### config.mk
export PLATFORM = ihp-sg13g2
export DESIGN_NAME = hd_block_loader_flat
export DESIGN_NICKNAME = d
export VERILOG_FILES = /design/src/rtl/hd_block_loader_if.sv /design/src/rtl/hd_block_loader.sv /design/src/flat_wrapper.sv
export SDC_FILE = /design/constraint.sdc
export NUM_CORES = 1
export LEC_CHECK = 0
export ABC_AREA = 1
export BUFFER_PORTS_ARGS = -buffer_cell sg13g2_buf_2
export CAP_MARGIN = 30
export CELL_PAD_IN_SITES_DETAIL_PLACEMENT = 1
export CELL_PAD_IN_SITES_GLOBAL_PLACEMENT = 1
export CORE_UTILIZATION = 42
export CTS_CLUSTER_SIZE = 4
export DETAILED_ROUTE_END_ITERATION = 10
export GPL_ROUTABILITY_DRIVEN = 1
export PLACE_DENSITY_LB_ADDON = 0.15
export SETUP_SLACK_MARGIN = 0.4
export SLEW_MARGIN = 20
export SYNTH_ARGS = -nofsm -noshare
export SYNTH_HDL_FRONTEND = slang
export SYNTH_SLANG_ARGS = --single-unit
### constraint.sdc
create_clock -name clock -period 2.42 [get_ports clock]
set_clock_uncertainty 0.15 [all_clocks]
set_input_delay 0.121 -clock clock [delete_from_list [all_inputs] [get_ports clock]]
set_output_delay 0.121 -clock clock [all_outputs]
set_load 0.02 [all_outputs]
### src/rtl/hd_block_loader_if.sv
// Command and memory-bus bundle for hd_block_loader.
// master: the copy engine (takes commands, drives both memories' address/write side).
// slave : the surroundings (CPU/OS command source plus the HD and program RAMs).
interface hd_block_loader_if #(
   parameter int DATA_W    = 32,
   parameter int HD_ADDR_W = 12,
   parameter int PM_ADDR_W = 10,
   parameter int LEN_W     = 11
);
   localparam int BASE_W = (HD_ADDR_W > PM_ADDR_W) ? HD_ADDR_W : PM_ADDR_W;

   // command side
   logic                 start;
   logic                 dir;
   logic [BASE_W-1:0]    src_base;
   logic [BASE_W-1:0]    dst_base;
   logic [LEN_W-1:0]     length;
   logic                 abort;
   logic                 busy;
   logic                 done;
   logic                 aborted;
   logic [LEN_W-1:0]     count;

   // HD store
   logic [HD_ADDR_W-1:0] hd_addr;
   logic [DATA_W-1:0]    hd_wdata;
   logic                 hd_we;
   logic [DATA_W-1:0]    hd_rdata;

   // program memory
   logic [PM_ADDR_W-1:0] pm_addr;
   logic [DATA_W-1:0]    pm_wdata;
   logic                 pm_we;
   logic [DATA_W-1:0]    pm_rdata;

   modport master (
      input  start, dir, src_base, dst_base, length, abort, hd_rdata, pm_rdata,
      output busy, done, aborted, count,
      output hd_addr, hd_wdata, hd_we, pm_addr, pm_wdata, pm_we
   );

   modport slave (
      output start, dir, src_base, dst_base, length, abort, hd_rdata, pm_rdata,
      input  busy, done, aborted, count,
      input  hd_addr, hd_wdata, hd_we, pm_addr, pm_wdata, pm_we
   );
endinterface

### src/rtl/hd_block_loader.sv
// Block-copy engine between the HD store and program memory.
// One command copies `length` words from src_base to dst_base in either
// direction; each word costs READ + RD_LAT x WAIT + WRITE cycles.
// Optional feature: define HD_BLOCK_LOADER_CHECKSUM_EN to add a running
// modulo-2^DATA_W sum of all written words on the `checksum` port.
module hd_block_loader #(
   parameter int DATA_W    = 32,
   parameter int HD_ADDR_W = 12,
   parameter int PM_ADDR_W = 10,
   parameter int LEN_W     = 11,
   parameter int RD_LAT    = 1
) (
   input  logic                 clock,
   input  logic                 resetCPU,
   hd_block_loader_if.master    bus
`ifdef HD_BLOCK_LOADER_CHECKSUM_EN
   ,
   output logic [DATA_W-1:0]    checksum
`endif
);

   localparam int BASE_W = (HD_ADDR_W > PM_ADDR_W) ? HD_ADDR_W : PM_ADDR_W;
   localparam int LAT_W  = (RD_LAT > 1) ? $clog2(RD_LAT) : 1;

   typedef enum logic [2:0] {IDLE, READ, WAIT, WRITE, FIN} state_t;

   state_t               state_q, state_n;
   logic                 dir_q, dir_n;
   logic [BASE_W-1:0]    src_q, src_n;
   logic [BASE_W-1:0]    dst_q, dst_n;
   logic [LEN_W-1:0]     len_q, len_n;
   logic [LAT_W-1:0]     lat_q, lat_n;

   logic [LEN_W-1:0]     count_n;
   logic [HD_ADDR_W-1:0] hd_addr_n;
   logic [PM_ADDR_W-1:0] pm_addr_n;
   logic [DATA_W-1:0]    hd_wdata_n, pm_wdata_n;
   logic                 hd_we_n, pm_we_n, busy_n, done_n, aborted_n;

   // Next state and next value of every registered output
   always_comb begin
      // NOTE: every variable gets its hold value first so no path leaves one unassigned (no latch).
      state_n    = state_q;
      dir_n      = dir_q;
      src_n      = src_q;
      dst_n      = dst_q;
      len_n      = len_q;
      lat_n      = lat_q;
      count_n    = bus.count;
      hd_addr_n  = bus.hd_addr;
      pm_addr_n  = bus.pm_addr;
      hd_wdata_n = bus.hd_wdata;
      pm_wdata_n = bus.pm_wdata;
      aborted_n  = 1'b0;

      if (state_q != IDLE && bus.abort) begin
         // A write presented this cycle lands, so it is counted; nothing follows it.
         state_n   = IDLE;
         aborted_n = 1'b1;
         if (state_q == WRITE) count_n = bus.count + LEN_W'(1);
      end else begin
         unique case (state_q)
            IDLE: begin
               if (bus.start) begin
                  dir_n   = bus.dir;
                  src_n   = bus.src_base;
                  dst_n   = bus.dst_base;
                  len_n   = bus.length;
                  count_n = '0;
                  state_n = (bus.length == '0) ? FIN : READ;
               end
            end
            READ: begin
               lat_n   = '0;
               state_n = WAIT;
            end
            WAIT: begin
               if (lat_q == LAT_W'(RD_LAT - 1)) begin
                  // Source data is valid now; it becomes the destination's write data.
                  if (dir_q) hd_wdata_n = bus.pm_rdata;
                  else       pm_wdata_n = bus.hd_rdata;
                  state_n = WRITE;
               end else begin
                  lat_n = lat_q + LAT_W'(1);
               end
            end
            WRITE: begin
               count_n = bus.count + LEN_W'(1);
               state_n = (count_n == len_q) ? FIN : READ;
            end
            FIN:     state_n = IDLE;
            default: state_n = IDLE;
         endcase
      end

      // Addresses are offset by the words already written and wrap at the memory size.
      if (state_n == READ) begin
         if (dir_n) pm_addr_n = src_n[PM_ADDR_W-1:0] + PM_ADDR_W'(count_n);
         else       hd_addr_n = src_n[HD_ADDR_W-1:0] + HD_ADDR_W'(count_n);
      end
      if (state_n == WRITE) begin
         if (dir_n) hd_addr_n = dst_n[HD_ADDR_W-1:0] + HD_ADDR_W'(count_n);
         else       pm_addr_n = dst_n[PM_ADDR_W-1:0] + PM_ADDR_W'(count_n);
      end

      hd_we_n = (state_n == WRITE) &&  dir_n;
      pm_we_n = (state_n == WRITE) && !dir_n;
      busy_n  = (state_n != IDLE);
      done_n  = (state_n == FIN);
   end

   // State, latched command and registered outputs
   always_ff @(posedge clock or negedge resetCPU) begin
      // NOTE: sequential state uses non-blocking assignments so every register samples pre-edge values.
      if (!resetCPU) begin
         state_q      <= IDLE;
         dir_q        <= 1'b0;
         src_q        <= '0;
         dst_q        <= '0;
         len_q        <= '0;
         lat_q        <= '0;
         bus.count    <= '0;
         bus.hd_addr  <= '0;
         bus.pm_addr  <= '0;
         bus.hd_wdata <= '0;
         bus.pm_wdata <= '0;
         bus.hd_we    <= 1'b0;
         bus.pm_we    <= 1'b0;
         bus.busy     <= 1'b0;
         bus.done     <= 1'b0;
         bus.aborted  <= 1'b0;
      end else begin
         state_q      <= state_n;
         dir_q        <= dir_n;
         src_q        <= src_n;
         dst_q        <= dst_n;
         len_q        <= len_n;
         lat_q        <= lat_n;
         bus.count    <= count_n;
         bus.hd_addr  <= hd_addr_n;
         bus.pm_addr  <= pm_addr_n;
         bus.hd_wdata <= hd_wdata_n;
         bus.pm_wdata <= pm_wdata_n;
         bus.hd_we    <= hd_we_n;
         bus.pm_we    <= pm_we_n;
         bus.busy     <= busy_n;
         bus.done     <= done_n;
         bus.aborted  <= aborted_n;
      end
   end

`ifdef HD_BLOCK_LOADER_CHECKSUM_EN
   // Running sum of the words written by the current command
   always_ff @(posedge clock or negedge resetCPU) begin
      if (!resetCPU)                         checksum <= '0;
      else if (state_q == IDLE && bus.start) checksum <= '0;
      else if (state_q == WRITE)             checksum <= checksum + (dir_q ? bus.hd_wdata : bus.pm_wdata);
   end
`endif

endmodule
### src/flat_wrapper.sv
// flat-port wrapper written by rule: the top's interface ports become plain ports
module hd_block_loader_flat 
#(
   parameter int DATA_W    = 32,
   parameter int HD_ADDR_W = 12,
   parameter int PM_ADDR_W = 10,
   parameter int LEN_W     = 11,
   parameter int RD_LAT    = 1
)
  (clock, resetCPU, bus_start, bus_dir, bus_src_base, bus_dst_base, bus_length, bus_abort, bus_hd_rdata, bus_pm_rdata, bus_busy, bus_done, bus_aborted, bus_count, bus_hd_addr, bus_hd_wdata, bus_hd_we, bus_pm_addr, bus_pm_wdata, bus_pm_we);
  hd_block_loader_if #(.DATA_W(DATA_W), .HD_ADDR_W(HD_ADDR_W), .PM_ADDR_W(PM_ADDR_W), .LEN_W(LEN_W)) bus_i ();
  input  logic clock;
  input  logic resetCPU;
  input wire logic [$bits(bus_i.start)-1:0] bus_start;
  input wire logic [$bits(bus_i.dir)-1:0] bus_dir;
  input wire logic [$bits(bus_i.src_base)-1:0] bus_src_base;
  input wire logic [$bits(bus_i.dst_base)-1:0] bus_dst_base;
  input wire logic [$bits(bus_i.length)-1:0] bus_length;
  input wire logic [$bits(bus_i.abort)-1:0] bus_abort;
  input wire logic [$bits(bus_i.hd_rdata)-1:0] bus_hd_rdata;
  input wire logic [$bits(bus_i.pm_rdata)-1:0] bus_pm_rdata;
  output wire logic [$bits(bus_i.busy)-1:0] bus_busy;
  output wire logic [$bits(bus_i.done)-1:0] bus_done;
  output wire logic [$bits(bus_i.aborted)-1:0] bus_aborted;
  output wire logic [$bits(bus_i.count)-1:0] bus_count;
  output wire logic [$bits(bus_i.hd_addr)-1:0] bus_hd_addr;
  output wire logic [$bits(bus_i.hd_wdata)-1:0] bus_hd_wdata;
  output wire logic [$bits(bus_i.hd_we)-1:0] bus_hd_we;
  output wire logic [$bits(bus_i.pm_addr)-1:0] bus_pm_addr;
  output wire logic [$bits(bus_i.pm_wdata)-1:0] bus_pm_wdata;
  output wire logic [$bits(bus_i.pm_we)-1:0] bus_pm_we;
  assign bus_i.start = bus_start;
  assign bus_i.dir = bus_dir;
  assign bus_i.src_base = bus_src_base;
  assign bus_i.dst_base = bus_dst_base;
  assign bus_i.length = bus_length;
  assign bus_i.abort = bus_abort;
  assign bus_i.hd_rdata = bus_hd_rdata;
  assign bus_i.pm_rdata = bus_pm_rdata;
  assign bus_busy = bus_i.busy;
  assign bus_done = bus_i.done;
  assign bus_aborted = bus_i.aborted;
  assign bus_count = bus_i.count;
  assign bus_hd_addr = bus_i.hd_addr;
  assign bus_hd_wdata = bus_i.hd_wdata;
  assign bus_hd_we = bus_i.hd_we;
  assign bus_pm_addr = bus_i.pm_addr;
  assign bus_pm_wdata = bus_i.pm_wdata;
  assign bus_pm_we = bus_i.pm_we;
  hd_block_loader #(.DATA_W(DATA_W), .HD_ADDR_W(HD_ADDR_W), .PM_ADDR_W(PM_ADDR_W), .LEN_W(LEN_W), .RD_LAT(RD_LAT)) u_core (.clock(clock), .resetCPU(resetCPU), .bus(bus_i));
endmodule
Yosys cells after proc, flatten, opt, wreduce, memory -nomap -nowiden
Cells that the tools add are included.

Bitwise gates (word level): 3. Eq/ne operators: 7. Add/sub/neg operators: 6. Muxes and demuxes: 30. Reductions and logical operators: 13.

Operators with widths (count): 12-bit two-way mux (10); 10-bit two-way mux (4); 11-bit two-way mux (3); 12-bit by 11-bit adder with 12-bit output (2); 11-bit case mux with 2 select lines (1); 10-bit adder (2); 3-bit two-way mux (5); 3-bit case mux with 4 select lines (1); 11-bit by 1-bit adder with 11-bit output (second input constant) (1); 11-bit equality test (1); 11-bit logical NOT (1); 3-bit by 2-bit equality test with 1-bit output (second input constant) (3); 4-bit AND reduction (2); 3-bit by 1-bit equality test with 1-bit output (second input constant) (2); 3-bit nonzero test (2); 1-bit two-way mux (5); 3-bit equality test (second input constant) (1); 1-bit logical AND (3); 3-bit logical NOT (1); 1-bit inverter (3); 3-bit AND reduction (1); 1-bit case mux with 2 select lines (1); 2-bit AND reduction (1); 2-bit nonzero test (1); 2 further kinds (2).

Register bits after elaboration: 142. Input port bits: 104. Output and inout port bits: 102.

Longest topological paths before layout
Gate-level depths: netlist of the first run.

Word-level depth: 9. Gate-level depth with buffers: 23. Depth with buffers taken out: 22.

Worst setup path before layout of the first run
No wires, ideal clock.

Kind: register to register. Start point: reg, netlist name u_core.bus.count[0]. End point: reg, netlist name u_core.bus.pm_wdata[10]. Buffers on the path: 3. Data required time: 2.148 ns. Library setup time: 0.122 ns. Cell stages (with the launch flop): 17. Setup slack: 0.166 ns. Arrival time: 1.982 ns. Cell sequence: dfrbpq_1 buf_8 nand3_1 nor2_2 nand4_1 nand3b_1 xnor2_1 xor2_1 nor3_2 nand2_2 nand2_2 a21oi_2 nand2_2 nor2_2 buf_8 buf_8 mux2_1.

Worst setup path after layout of the first run
Start point: reg, netlist name u_core.bus.count[0]. End point: reg, netlist name u_core.bus.pm_addr[4].

Word-level cells in the longest chain between the ends: 9. Elaborated cells on any way between the ends: 17.

RTL lines: 11-bit by 1-bit adder with 11-bit output * (RTL line hd_block_loader.sv:88) `count_n = bus.count + LEN_W'(1);`; 11-bit equality test * (RTL line hd_block_loader.sv:89) `state_n = (count_n == len_q) ? FIN : READ;`; 3-bit two-way mux * (RTL line hd_block_loader.sv:89); 3-bit case mux with 4 select lines * (RTL line hd_block_loader.sv:62) `unique case (state_q)`; 3-bit two-way mux * (RTL line hd_block_loader.sv:56) `if (state_q != IDLE && bus.abort) begin`; named net u_core.state_n[0] (RTL line hd_block_loader.sv:27) `state_t state_q, state_n;`; 3-bit by 1-bit equality test with 1-bit output (RTL line hd_block_loader.sv:97) `if (state_n == READ) begin`; 10-bit two-way mux (RTL line hd_block_loader.sv:97); 10-bit two-way mux (RTL line hd_block_loader.sv:102) `if (dir_n) hd_addr_n = dst_n[HD_ADDR_W-1:0] + HD_ADDR_W'(count_n);`; 10-bit two-way mux * (RTL line hd_block_loader.sv:101) `if (state_n == WRITE) begin`.

Mark *: on every way through the listed nets, which the timed path passes. The rest lies on a longest branch. A chain may end at the register's enable or synchronous reset.

==> run summary, run 1 <==
For this design, the slowest cell found on the critical path is sg13g2_nand3b_1. For this run, design rule violations remaining after detail routing come to 0. The number of max-fanout violations in the final report came out at 1. Grouping stages by cell kind, the critical path spends the most delay in simple AND/OR/NAND/NOR gates. The via count of the first global-routing pass came out at 6864.

At the later pin of the worst-skew pair, clock insertion delay measures 370 ps. The repair_antennas step left the layout with diodes totalling 0. The number of buffers added on ports is 205. The global route total overflow came out at 0. Tracing the worst setup path back leads to its startpoint at u_core.bus.count[0]. The worst register-to-register path begins at u_core.bus.count[0]. Detailed routing placed a total of 935 um of wire on Metal4. Along the worst path, the maximum fanout reaches 8. The floorplan step defined a core boundary enclosing 29100 um2. The unique cell type count in the Yosys netlist is 30. The count of endpoints failing hold in the final timing report came to 0. The worst endpoint data arrival time came out at 2530 ps. The portion of netlist area occupied by mux cells is 10.9%. At the end of routability-driven placement, the weighted congestion stood at 0.512.

The critical path's most frequent cell is sg13g2_nand2_2. The worst hold path begins at u_core.bus.pm_addr[1]. The tool flagged a number of max-cap violations equal to 0. The worst slew margin relative to its limit came out at 88.2%.

The clock passes through at most 3 buffers. STA classifies the critical path endpoint as a register. The post-layout utilization of the core came out at 64.6%.

The wire length reported by the detailed router is 34.8 mm. The detail route stage leaves a number of antenna-violating nets equal to 0. By area, the combinational part of the netlist is dominated by simple AND/OR/NAND/NOR gates. Setup violations remaining at the end of the flow were counted as 4. For this run, the number of Yosys warnings is 1. The minimum period implied by the final worst setup slack came out at 2460 ps.

The fraction of synthesized cell area taken by the top area cell type is 55.2%. The length of routed Metal3 wiring came out at 14.0 mm. During I/O placement, the number of pins put on the boundary was 206. Summing the areas of all xor and xnor instances in the mapped netlist gives 3.62% of the synthesized area. The number of well taps is 0.

The worst voltage drop across the vdd grid came out at 0.00659 V. The clock tree synthesis step divided the H-tree into 5 levels. The post-layout instance area is 18800 um2.

The design draws 11300 uW. For this run, global-route usage on Metal4 was measured as 0.125%. The largest stage delay on the critical path is 200 ps.

The clock-pin slew on the worst setup and hold paths came out at 30 ps. The complex-gate fraction of the synthesized area is 5.00%. The total buffers and inverters traversed by the critical path came out at 4. After detailed routing, the number of vias per cell comes to 5.57. The cell row count is 45. Data on the critical path is required at its endpoint by 2500 ps.

The first global-routing pass estimated 51.4 mm of wire. The run finished, with violations left. The via count of the routed design is 6421. The die covers 42900 um2. The final-stage net count came out at 1247. The most used routing layer is Metal2.

The fmax is 0.407 GHz. Entering global routing, the biggest net connects 17 pins. Summing all placed instances gives a cell area of 14600 um2.

The transition time at the pin with the least slew margin came out at 295 ps. The number of synthesized register bits is 140. The final reports fail on max-fanout violations, negative setup slack. Summing the sequential cell areas from Yosys gives 55.2% of the chip area. The total routed wire length on the Metal2 layer came out at 19.9 mm. The signal on the critical path passes through nand3_1 -> nor2_2 -> nand4_1 -> nand3b_1 -> buf_1 -> nor2_2 -> xnor2_1 -> xor2_1 -> nand2_2 -> nand2_2 -> a21oi_2 -> nand2_2 -> nor2_2 -> buf_2 -> inv_4 -> nand2_2 -> buf_1 -> o21ai_1. TritonCTS built the clock tree. The die is 207 um tall. The synthesized area per cell is 18.2 um2. Synthesis produced a netlist with a net count of 788. The CTS buffer count came out at 49. The tightest min-delay check is of the register to register type. Setup repair after global routing could not meet its margin everywhere. Once routing completed, OpenROAD measured the worst setup slack at -36.0 ps. The cell area that synthesis handed to floorplanning was 12400 um2.

Prior to clock tree synthesis, the placed netlist has a worst setup slack of -73.4 ps. The cell count after synthesis came out at 684. The clock sink total is 140. The Metal3 layer usage reported by global route came out at 15.2%. Power spread over the standard cell area amounts to 601 nW/um2.

The biggest area contributor in the post-synthesis netlist is sg13g2_dfrbpq_1. The kind of launch point of the worst setup path is a register. The post-DP HPWL is 23.6 mm. The width of the die came out at 207 um. The violation count after the first detailed-routing iteration came out at 294.

The max-slew violation count was 0. Among all flip-flop cells after synthesis, the most frequent one is sg13g2_dfrbpq_1. The leakage power summed over all cells is 0.713 uW. The average wire per cell in the routed design came out at 30.2 um. The first-pass detailed-route iteration total is 4.

The global-route track usage on Metal2 came out at 28.5%. The synthesis-to-finish area growth is 51.3%. The share of final-layout standard cells stronger than drive strength 1 is 30.7%.

The share of synthesized cell area in and, or, nand and nor gates came out at 19.1%. The starting density of the core is 42.7%. Global routing used 10.6% of the available tracks. The number of antenna violations at the first check in global routing came out at 0. Ranked by total cell area, the synthesized netlist is headed by sg13g2_dfrbpq_1 55%, sg13g2_mux2_1 11%, sg13g2_nand2_1 5.5%, sg13g2_nand2b_1 4.0%, sg13g2_o21ai_1 3.0%. CTS placed an instance of sg13g2_buf_8 at the clock tree root. The fraction of the cycle the final worst path needs came out at 101%. The setup path with the least slack is of type register to register.
layout by cell type, fill, tap and decap left out, types with 2 or more instances in the layout:
cell type	n
sg13g2_mux2_1	75
sg13g2_buf_1	79
sg13g2_buf_4	2
sg13g2_nor2b_1	6
sg13g2_xnor2_1	21
sg13g2_nand2b_1	54
sg13g2_nand2_1	83
sg13g2_buf_8	45
sg13g2_nor2_2	12
sg13g2_buf_2	223
sg13g2_a21oi_2	4
sg13g2_dfrbpq_1	137
sg13g2_nand2_2	25
sg13g2_a21oi_1	21
sg13g2_nor3_2	6
sg13g2_nor2_1	29
sg13g2_o21ai_1	41
sg13g2_buf_16	26
sg13g2_nor4_1	2
sg13g2_dfrbpq_2	3
sg13g2_inv_1	79
sg13g2_inv_4	3
sg13g2_nand3_1	34
sg13g2_dlygate4sd3_1	104
sg13g2_nor3_1	4
sg13g2_xor2_1	10
sg13g2_inv_2	2
sg13g2_and2_1	11
sg13g2_nand3b_1	3
sg13g2_nand4_1	4
worst paths after layout:
| check | endpoint | slack [ps] | depth (start not counted) |
|---|---|---|---|
| setup reg to reg | u_core.bus.pm_addr[4] | -40 | 18 |
| min in group asynchronous | u_core.bus.hd_addr[4] | 240 | 2 |
| hold / removal | u_core.bus.pm_addr[1] | 150 | 2 |
| setup / recovery | u_core.bus.pm_addr[4] | -40 | 18 |
| max in group asynchronous | u_core.bus.hd_wdata[24] | 1210 | 5 |
| hold reg to reg | u_core.bus.pm_addr[1] | 150 | 2 |
cell usage after synthesis, types with 11 or more instances:
cell type / n
sg13g2_nand3_1: 34
sg13g2_mux2_1: 75
sg13g2_nand2_2: 13
sg13g2_o21ai_1: 41
sg13g2_nand2b_1: 55
sg13g2_a21oi_1: 23
sg13g2_inv_1: 68
sg13g2_xnor2_1: 21
sg13g2_dfrbpq_1: 140
sg13g2_nand2_1: 95
sg13g2_nor2_1: 31
sg13g2_and2_1: 11
report_power, final:
group	internal, uW	total [uW]	switching, uW
Combinational	1670	3550	1880
Clock	1970	2840	870
Sequential	4560	4930	363
layout make-up:
| cell class | count | area (um2) |
|---|---|---|
| Fill cell | 1795 | 10300 |
| Multi-Input combinational cell | 450 | 4910 |
| Timing Repair Buffer | 430 | 5060 |
| Inverter | 72 | 412 |
| Clock buffer | 49 | 1500 |
| Clock inverter | 12 | 65.3 |
| Sequential cell | 140 | 6860 |
tightest hold or removal path: cells and delay by family (launching register included):
family,cells,cell delay [ps]
buffers and inverters,1,40
DFF,1,170
AOI/OAI and AO/OA,1,60
timing repair:
item	CTS	global route
pin swaps	25	21
resized for setup	50	31
setup endpoints to repair	88	91
setup buffers	34	18
cloned	0	0
hold buffers	104	0
endpoints found under the hold margin	105	0
metrics by stage:
stage                     setup TNS (ps)  cells  hold WS (ps)
after CTS                              0   1135           122
after global routing              -13280   1153           135
after detailed placement           -1170    936           146
after floorplan                        0    684          68.0
after global placement                 0    936           147
final                              -81.9   1153           154
cell families after synthesis:
family | after synthesis
and+or+nand+nor | 277
DFF | 140
buffers and inverters | 94
muxes | 75
AOI/OAI and AO/OA | 67
xor gates and xnor gates | 31
per-layer routing:
| metal | share of wire, % | vias up |
|---|---|---|
| Metal1 | - | 3264 |
| Metal2 | 57 | 3054 |
| Metal3 | 40 | 101 |
| Metal4 | 2.7 | 2 |
| Metal5 | 0.089 | - |
flip-flops by register name, summed over array words and instances (netlist names), 10 cells and up:
register,flops
u_core.bus.count,11
u_core.bus.hd_addr,12
u_core.bus.hd_wdata,32
u_core.bus.pm_addr,10
u_core.bus.pm_wdata,32
u_core.dst_q,12
u_core.len_q,11
u_core.src_q,12
(Power assumes the default switching activity.)
==> inputs of run 2 (changes only) <==
Settings changed: PLACE_DENSITY_LB_ADDON 0.15 to 0.1.
==> run 2 against run 1 <==
Compared with the run above: the flow still finishes with violations (max-fanout violations, negative setup slack); largest power group unchanged; core utilization rose by 2.4 points; highest routed layer unchanged; largest cell class unchanged; register-to-register slack lost 20 ps; worst setup slack worse by 19 ps; global-route usage increased by 0.38 points.
==> run summary, run 2 (synthesized netlist as in run 1, its figures left out) <==
The library cell used most frequently in the layout, excluding fill and tap cells, is sg13g2_buf_2. The number of antenna violations at the first check in global routing was 0. After detailed routing, the total wire length is 36.6 mm.

The worst voltage drop across the vdd grid came out at 0.00984 V. The number of max-fanout violations in the final report came out at 1. The violation count after the first detailed-routing iteration is 362. After detailed routing, the average wire length per cell comes to 30.3 um. The first global-routing pass estimated 53.0 mm of wire. The library cells used most frequently in the layout, excluding fill and tap cells, are 237 x sg13g2_buf_2, 134 x sg13g2_dfrbpq_1, 113 x sg13g2_buf_1. The global-route track usage on Metal2 came out at 29.4%. The largest fanout on the critical path is 4. The combinational cell fraction of total power is 33.9%.

The post-DP HPWL is 23.7 mm. The net switching power figure came out at 3280 uW. The clock-pin slew on the worst setup and hold paths is 30 ps.

The fraction of Metal4 tracks used by global routing came out at 0.156%. The max-slew violation count came to 0. The number of inserted diodes came out at 0. The transition time at the pin with the least slew margin is 398 ps. Data on the critical path arrives at its endpoint at 2570 ps. The number of clock buffers added by TritonCTS is 49. 206 I/O pins were placed. The y dimension of the die came out at 207 um. The placer's final routability congestion estimate is 0.560.

The fraction of the cycle the final worst path needs came out at 102%. The worst reg-to-reg setup slack is -60 ps. The count of H-tree levels built during CTS is 5. The die covers 42900 um2. The via count of the routed design is 6645. STA classifies the critical path startpoint as a register.

The via count of the first global-routing pass came out at 7128. The run finished, with violations left. The post-layout instance area came out at 19500 um2. The cell internal power dissipation is 8470 uW. After the flow finishes, the layout carries non-filler instances totaling 1208. The startpoint of the most critical setup path is u_core.state_q[1]. For this run, design rule violations remaining after detail routing come to 0. The least setup slack across all paths after layout is -55.3 ps. The fmax came out at 0.404 GHz.

The number of well taps is 0. The number of cells on the worst reg-to-reg path is 24. The part of the power in registers came out at 42.0%. The critical path is of the register to register type. The checks that failed: max-fanout violations, negative setup slack.

The share of final-layout standard cells stronger than drive strength 1 came out at 34.6%. The die is 207 um wide. Setup repair after global routing could not meet its margin everywhere. At the worst endpoint, the required time is 2520 ps.

Including well taps, the total number of placed cells is 937. The worst setup path is captured at a register. The worst register-to-register path ends at u_core.bus.pm_addr[1].

The power share of the clock group is 24.1%. The cell row count came out at 45. The clock sink total came out at 140. The worst slew margin relative to its limit came out at 84.1%. The placeable core region is 29100 um2. The leakage power summed over all cells came out at 0.668 uW. The number of buffers added on ports is 205. The ratio of routed vias to standard cells is 5.50. The buffer levels on the longest clock path is 3. The tool flagged a number of max-cap violations equal to 0. Net switching is 27.9% of the power. The most used routing layer is Metal2.

After layout, the minimum clock period comes to 2480 ps. The starting density of the core came out at 42.7%. Once placement finished, the instance area stood at 14500 um2. The count of endpoints failing hold in the final timing report is 0.

The final-stage net count came out at 1301. The global route total overflow came out at 0. The synthesis-to-finish area growth came out at 57.0%.

Global routing used 15.8% of the available Metal3 tracks. The first detailed-routing pass took 4 iterations. The total of fill cells in the finished design came out at 1787. The clock reaches the later pin of the worst-skew pair after 370 ps. The worst slack at placement came out at -87.3 ps. The worst hold path belongs to the class input port to register. The remaining number of nets flagged by the antenna check after routing came out at 0.

The most critical setup path has its endpoint at u_core.bus.pm_addr[1]. The global router's overall resource usage is 11.0%. In this run the clock root is driven by a sg13g2_buf_8. TritonCTS built the clock tree. The largest net degree at the start of global routing is 17. The areal power density over the cells came out at 602 nW/um2. The largest registers in the layout are u_core.bus.hd_wdata (32), u_core.bus.pm_wdata (32).

The post-route worst hold slack came out at 98.1 ps. The number of failing setup endpoints in the final timing report is 3. Once layout is complete, the utilization of the core stands at 67.0%. The startpoint identified for the worst register-to-register timing path is u_core.state_q[1].
==> run 2: cell count changes in the layout (fill, tap and decap cells not counted), moves of 3 or more <==
cell             delta
sg13g2_buf_2       +14
sg13g2_nand2_2     +10
sg13g2_buf_8        +6
sg13g2_buf_1       +34
sg13g2_inv_1        -3
sg13g2_dfrbpq_2     +3
sg13g2_nor2_2      +12
sg13g2_nor2_1      -12
sg13g2_a21oi_1     -10
sg13g2_nand2_1     -10
sg13g2_a21oi_2     +10
sg13g2_dfrbpq_1     -3
==> run 2: how the worst min path moves through the flow <==
stage | from | endpoint | slack [ps] | cells past startpoint
floorplan | resetCPU | u_core.bus.aborted | 70 | 0
global placement | u_core.bus.pm_addr[4] | u_core.bus.pm_addr[4] | 150 | 2
detailed placement | u_core.bus.pm_addr[2] | u_core.bus.pm_addr[2] | 140 | 2
CTS | bus_start | u_core.dst_q[1] | 50 | 5
global route | bus_start | u_core.dst_q[1] | 100 | 5
finish | bus_start | u_core.dst_q[1] | 100 | 5
==> run 2: metal layers <==
metal | up-vias | share of wire (%) | wire length [um]
Metal3 | 108 | 39 | 14200
Metal5 | - | 0.046 | 17
Metal2 | 3155 | 59 | 21600
Metal1 | 3380 | - | -
Metal4 | 2 | 2.2 | 809
==> run 2: final cells by class <==
class | count | area, um2 | area share (%)
clock buffers | 50 | 1510 | 7.74
clock inverters | 12 | 65.3 | 0.335
inverters | 72 | 439 | 2.25
multi-input cells | 450 | 5060 | 25.9
flip-flops and latches | 140 | 6870 | 35.2
repair buffers | 484 | 5580 | 28.6
==> run 2: per-stage QoR <==
stage / TNS (ps) / power (uW)
final: -88.3 / 11700
after global routing: -3740 / 12300
after CTS: 0 / 11300
after detailed placement: -1600 / 8000
after global placement: 0 / 7910
after floorplan: 0 / 6850
==> run 2: timing repair <==
action / in CTS / in global routing
endpoints found under the hold margin: 105 / 0
hold buffers: 103 / 0
cloned: 0 / 0
resized for setup: 73 / 89
endpoints found under the setup margin: 88 / 90
setup buffers: 69 / 37
pin swaps: 33 / 37
==> run 2: worst max-delay path: stages, from the launching register on <==
cell,delay (ps)
sg13g2_dfrbpq_2,190
sg13g2_nor2_2,70
sg13g2_nand3_1,110
sg13g2_buf_2,130
sg13g2_buf_2,80
sg13g2_o21ai_1,180
sg13g2_nor2_2,110
sg13g2_buf_2,100
sg13g2_buf_1,60
sg13g2_buf_1,70
sg13g2_buf_1,70
sg13g2_buf_2,80
sg13g2_buf_8,70
sg13g2_buf_8,70
sg13g2_buf_8,70
sg13g2_buf_1,70
sg13g2_buf_1,60
sg13g2_buf_1,70
sg13g2_buf_1,60
sg13g2_buf_1,60
sg13g2_nand2b_1,100
sg13g2_xnor2_1,140
sg13g2_nor2_2,60
sg13g2_a21oi_2,70
sg13g2_o21ai_1,60
==> run 2: power groups by stage <==
stage / Sequential, uW / Combinational (uW) / Clock (uW)
6_report: 4940 / 3980 / 2830
5_1_grt: 5010 / 4280 / 2980
4_1_cts: 4910 / 3530 / 2850
3_5_place_dp: 4920 / 3070 / 0
3_3_place_gp: 4910 / 3000 / 0
2_1_floorplan: 5240 / 1610 / 0
==> inputs of run 3 (changes only) <==
Settings changed: ABC_AREA 1 to not set, BUFFER_PORTS_ARGS -buffer_cell sg13g2_buf_2 to -buffer_cell sg13g2_buf_1, CELL_PAD_IN_SITES_GLOBAL_PLACEMENT 1 to 2, CORE_UTILIZATION 42 to 36.
==> run 3 against run 2 <==
Compared with the run above: the run still ends with max-fanout violations, negative setup slack unresolved; worst hold slack got worse by 62 ps; critical path depth shrank 7; maximum frequency down 2.8%; power is essentially flat; largest cell class unchanged; critical endpoint is now u_core.bus.pm_addr[9].
==> run summary, run 3 <==
The largest fanout on the critical path came out at 6. Dividing total power by cell area gives a power density of 588 nW/um2. The power share of the clock group is 24.3%. Clock tree synthesis selected as its root buffer the cell sg13g2_buf_8.

The post-layout instance area is 20000 um2. Static timing analysis puts the maximum clock frequency at 0.393 GHz. The number of inserted diodes is 0.

After synthesis, the netlist uses 35 different library cells. The number of well taps came out at 0. The most used flip-flop cell after synthesis is sg13g2_dfrbpq_1. The path with the worst hold slack has its endpoint at u_core.dir_q. The critical path's most frequent cell is sg13g2_buf_2.

The run finished, with violations left. The cell internal power dissipation is 8430 uW. Summed over all nets, the half-perimeter wirelength after detailed placement is 28.1 mm.

The number of max-fanout violations in the final report came out at 1. STA puts the critical path data required time at 2480 ps. The clock-pin slew on the worst setup and hold paths is 30 ps. Leaving out fill and tap cells, the most frequent cell in the layout is sg13g2_buf_1. The largest stage delay on the critical path is 240 ps. The via count of the first global-routing pass came out at 7711. The cell row count is 50. The insertion delay of the later-clocked pin in the worst-skew pair came out at 370 ps. Setup repair after global routing could not meet its margin everywhere.

Port buffering added 205 buffers. The most frequent cell after synthesis is sg13g2_dfrbpq_1. The synthesized design spends more area on one cell type than any other, namely sg13g2_dfrbpq_1. The least setup slack across all paths after layout came out at -126 ps. The number of synthesized register bits is 140. The instance count along the most critical hold path came out at 4. The via count of the routed design came out at 6984. The family of cells with the greatest summed delay on the critical path is compound AO/OA/AOI/OAI gates.

When the netlist entered floorplanning its net count stood at 787. The worst slack at placement came out at -146 ps. The detail route stage leaves a number of antenna-violating nets equal to 0. For this run, the number of Yosys warnings is 1. The ratio of routed vias to standard cells came out at 5.73. The first global-routing pass estimated 57.4 mm of wire. The placeable core region is 36100 um2. The combinational cell fraction of total power came out at 33.9%.

The width of the die is 227 um. On the critical path, the stage with the largest delay is an instance of sg13g2_or4_1. The leakage power summed over all cells came out at 1.08 uW.

The transition time at the pin with the least slew margin is 276 ps. The buffer levels on the longest clock path came out at 3. The count of endpoints failing hold in the final timing report was 0. The startpoint identified for the worst hold timing path is bus_dir. The H-tree generated during clock tree synthesis spans 5 levels. The largest registers in the layout are u_core.bus.hd_wdata (32), u_core.bus.pm_wdata (32).

The number of failing setup endpoints in the final timing report came out at 53. The number of maximum-capacitance violations came out at 0. The total buffers and inverters traversed by the critical path came out at 6. The share of the Yosys chip area taken by registers is 51.9%. In the layout the commonest cells are 349 x sg13g2_buf_1, 133 x sg13g2_dfrbpq_1, 109 x sg13g2_mux2_1. After synthesis, the most frequently instantiated cells are 140 x sg13g2_dfrbpq_1, 110 x sg13g2_mux2_1, 45 x sg13g2_xnor2_1. The fraction of synthesized cell area taken by the top area cell type came out at 51.9%. The average wire per cell in the routed design is 31.5 um.

For this configuration, the core starts out at a cell density of 36.6%. The gate count of the mapped netlist is 683. The checks that failed: max-fanout violations, negative setup slack. Once placement finished, the instance area stood at 15600 um2.

In this run the tightest slew margin relative to its limit is 89.0%. Averaged over all synthesized cells, the footprint is 19.3 um2. The share of total power dissipated in sequential elements is 41.9%.

Setup slack on the worst reg-to-reg path comes out at -130 ps. The number of clock buffers added by TritonCTS is 49. The global router's overall resource usage is 9.80%. The number of cells on the worst reg-to-reg path is 17. The worst endpoint data arrival time came out at 2610 ps. Global routing finished with a remaining overflow of 0. The first-pass detailed-route iteration total is 4. The final-stage net count came out at 1312. STA classifies the critical path endpoint as a register. The clock drives 140 sinks.

The synthesis-to-finish area growth is 51.4%. Summing every instance area after synthesis gives 13200 um2. The total die area came out at 51300 um2. The max-slew violation count came out at 0. By startpoint and endpoint, the worst setup path is classified as register to register. The share of final-layout standard cells stronger than drive strength 1 is 14.7%. The kind of path behind the tightest hold check is input port to register. The violation count after the first detailed-routing iteration is 337.

The top-level port count is 206. The wire length reported by the detailed router came out at 38.3 mm. After synthesis, the cell types taking the most area are sg13g2_dfrbpq_1 52%, sg13g2_mux2_1 15%, sg13g2_xnor2_1 4.9%, sg13g2_a21oi_1 2.5%, sg13g2_o21ai_1 2.4%.

The number of cells on the critical path came out at 17. The worst register-to-register path ends at u_core.bus.pm_addr[9]. The largest net degree at the start of global routing is 17. Across the VDD grid, the largest voltage drop is 0.0124 V. Net switching is 28.2% of the power. The worst path in the final design needs a cycle of 2550 ps, including I/O delays and setup. The number of antenna violations at the first check in global routing is 0. The placer's final routability congestion estimate is 0.548. The worst setup path is launched from a register. Traced cell by cell, the critical path runs through buf_2 -> and2_1 -> a221oi_1 -> buf_2 -> buf_2 -> o21ai_1 -> a221oi_1 -> buf_2 -> a221oi_1 -> or4_1 -> a22oi_1 -> buf_2 -> nand2_2 -> buf_1 -> xnor2_1 -> nor2_1 -> a221oi_1. For this run, design rule violations remaining after detail routing come to 0.

The y dimension of the die came out at 227 um. The source of the worst register-to-register timing path is u_core.state_q[0]. The TritonCTS clock tree is done.

Of the available clock period, the critical path in the final layout requires 105%. For this design the total switching power over the nets is 3310 uW.
## run 3: cell families after synthesis
family          Yosys count  share of synthesized area, %
mux                     110                          15.1
buf+inv                  86                          5.30
flops                   140                          51.9
simple gates            177                          12.4
compound gates          117                          9.42
xor+xnor                 53                          5.83
## run 3: cell type report
cell class,instances,area (um2)
Multi-Input combinational cell,457,5800
Timing Repair Buffer,524,5500
Inverter,36,240
Sequential cell,140,6870
Clock inverter,12,65.3
Clock buffer,49,1500
Fill cell,2290,16100
## run 3: worst max path at each step
| stage | start | endpoint | slack, ps |
|---|---|---|---|
| 4_1_cts | u_core.bus.done | u_core.bus.hd_addr[11] | 20 |
| 3_3_place_gp | u_core.bus.count[2] | u_core.bus.pm_wdata[15] | -100 |
| 5_1_grt | u_core.bus.done | u_core.bus.pm_addr[9] | -260 |
| 3_5_place_dp | u_core.bus.done | u_core.bus.hd_addr[10] | -150 |
| 6_report | u_core.state_q[0] | u_core.bus.pm_addr[9] | -130 |
| 2_1_floorplan | u_core.bus.done | u_core.bus.hd_addr[11] | 20 |
## run 3: what timing repair did
item                                    4_1_cts  5_1_grt
pin swaps                                    43       31
resized for setup                            69       40
endpoints found under the setup margin       91       91
setup buffers                                49       16
hold buffers                                100        0
hold endpoints to repair                    102        0
## run 3: power by group through the flow
stage	Sequential, uW	Clock, uW	Combinational, uW
3_5_place_dp	4920	0	3460
2_1_floorplan	5230	0	1930
5_1_grt	4990	2990	4310
4_1_cts	4910	2880	3840
3_3_place_gp	4900	0	3390
6_report	4920	2850	3980
## run 3: metrics by stage
step / utilization [%] / setup TNS (ps) / total power [uW] / hold slack (ps) / cells
6_report: 55.3 / -1590 / 11700 / 36.3 / 1218
5_1_grt: 55.3 / -8290 / 12300 / 45.4 / 1218
4_1_cts: 54.5 / 0 / 11600 / 6.44 / 1202
3_5_place_dp: 43.1 / -1900 / 8370 / 143 / 992
3_3_place_gp: 43.1 / -3140 / 8290 / 143 / 992
2_1_floorplan: - / 0 / 7150 / 68.0 / 683
## run 3: worst register-to-register path, stage by stage (launching register included)
cell and delay, ps:
sg13g2_dfrbpq_2 200, sg13g2_buf_2 110, sg13g2_and2_1 100, sg13g2_a221oi_1 220, sg13g2_buf_2 160, sg13g2_buf_2 90, sg13g2_o21ai_1 90, sg13g2_a221oi_1 180
sg13g2_buf_2 130, sg13g2_a221oi_1 100, sg13g2_or4_1 240, sg13g2_a22oi_1 80, sg13g2_buf_2 120, sg13g2_nand2_2 60, sg13g2_buf_1 90, sg13g2_xnor2_1 120
sg13g2_nor2_1 60, sg13g2_a221oi_1 100
## run 3: metal layers
| metal | global-route usage, % | up-vias | routed length, um |
|---|---|---|---|
| Metal4 | 0.0768 | 2 | 451 |
| Metal5 | 0 | - | 3 |
| Metal3 | 14.8 | 87 | 16100 |
| Metal2 | 25.4 | 3335 | 21700 |
| Metal1 | - | 3560 | - |
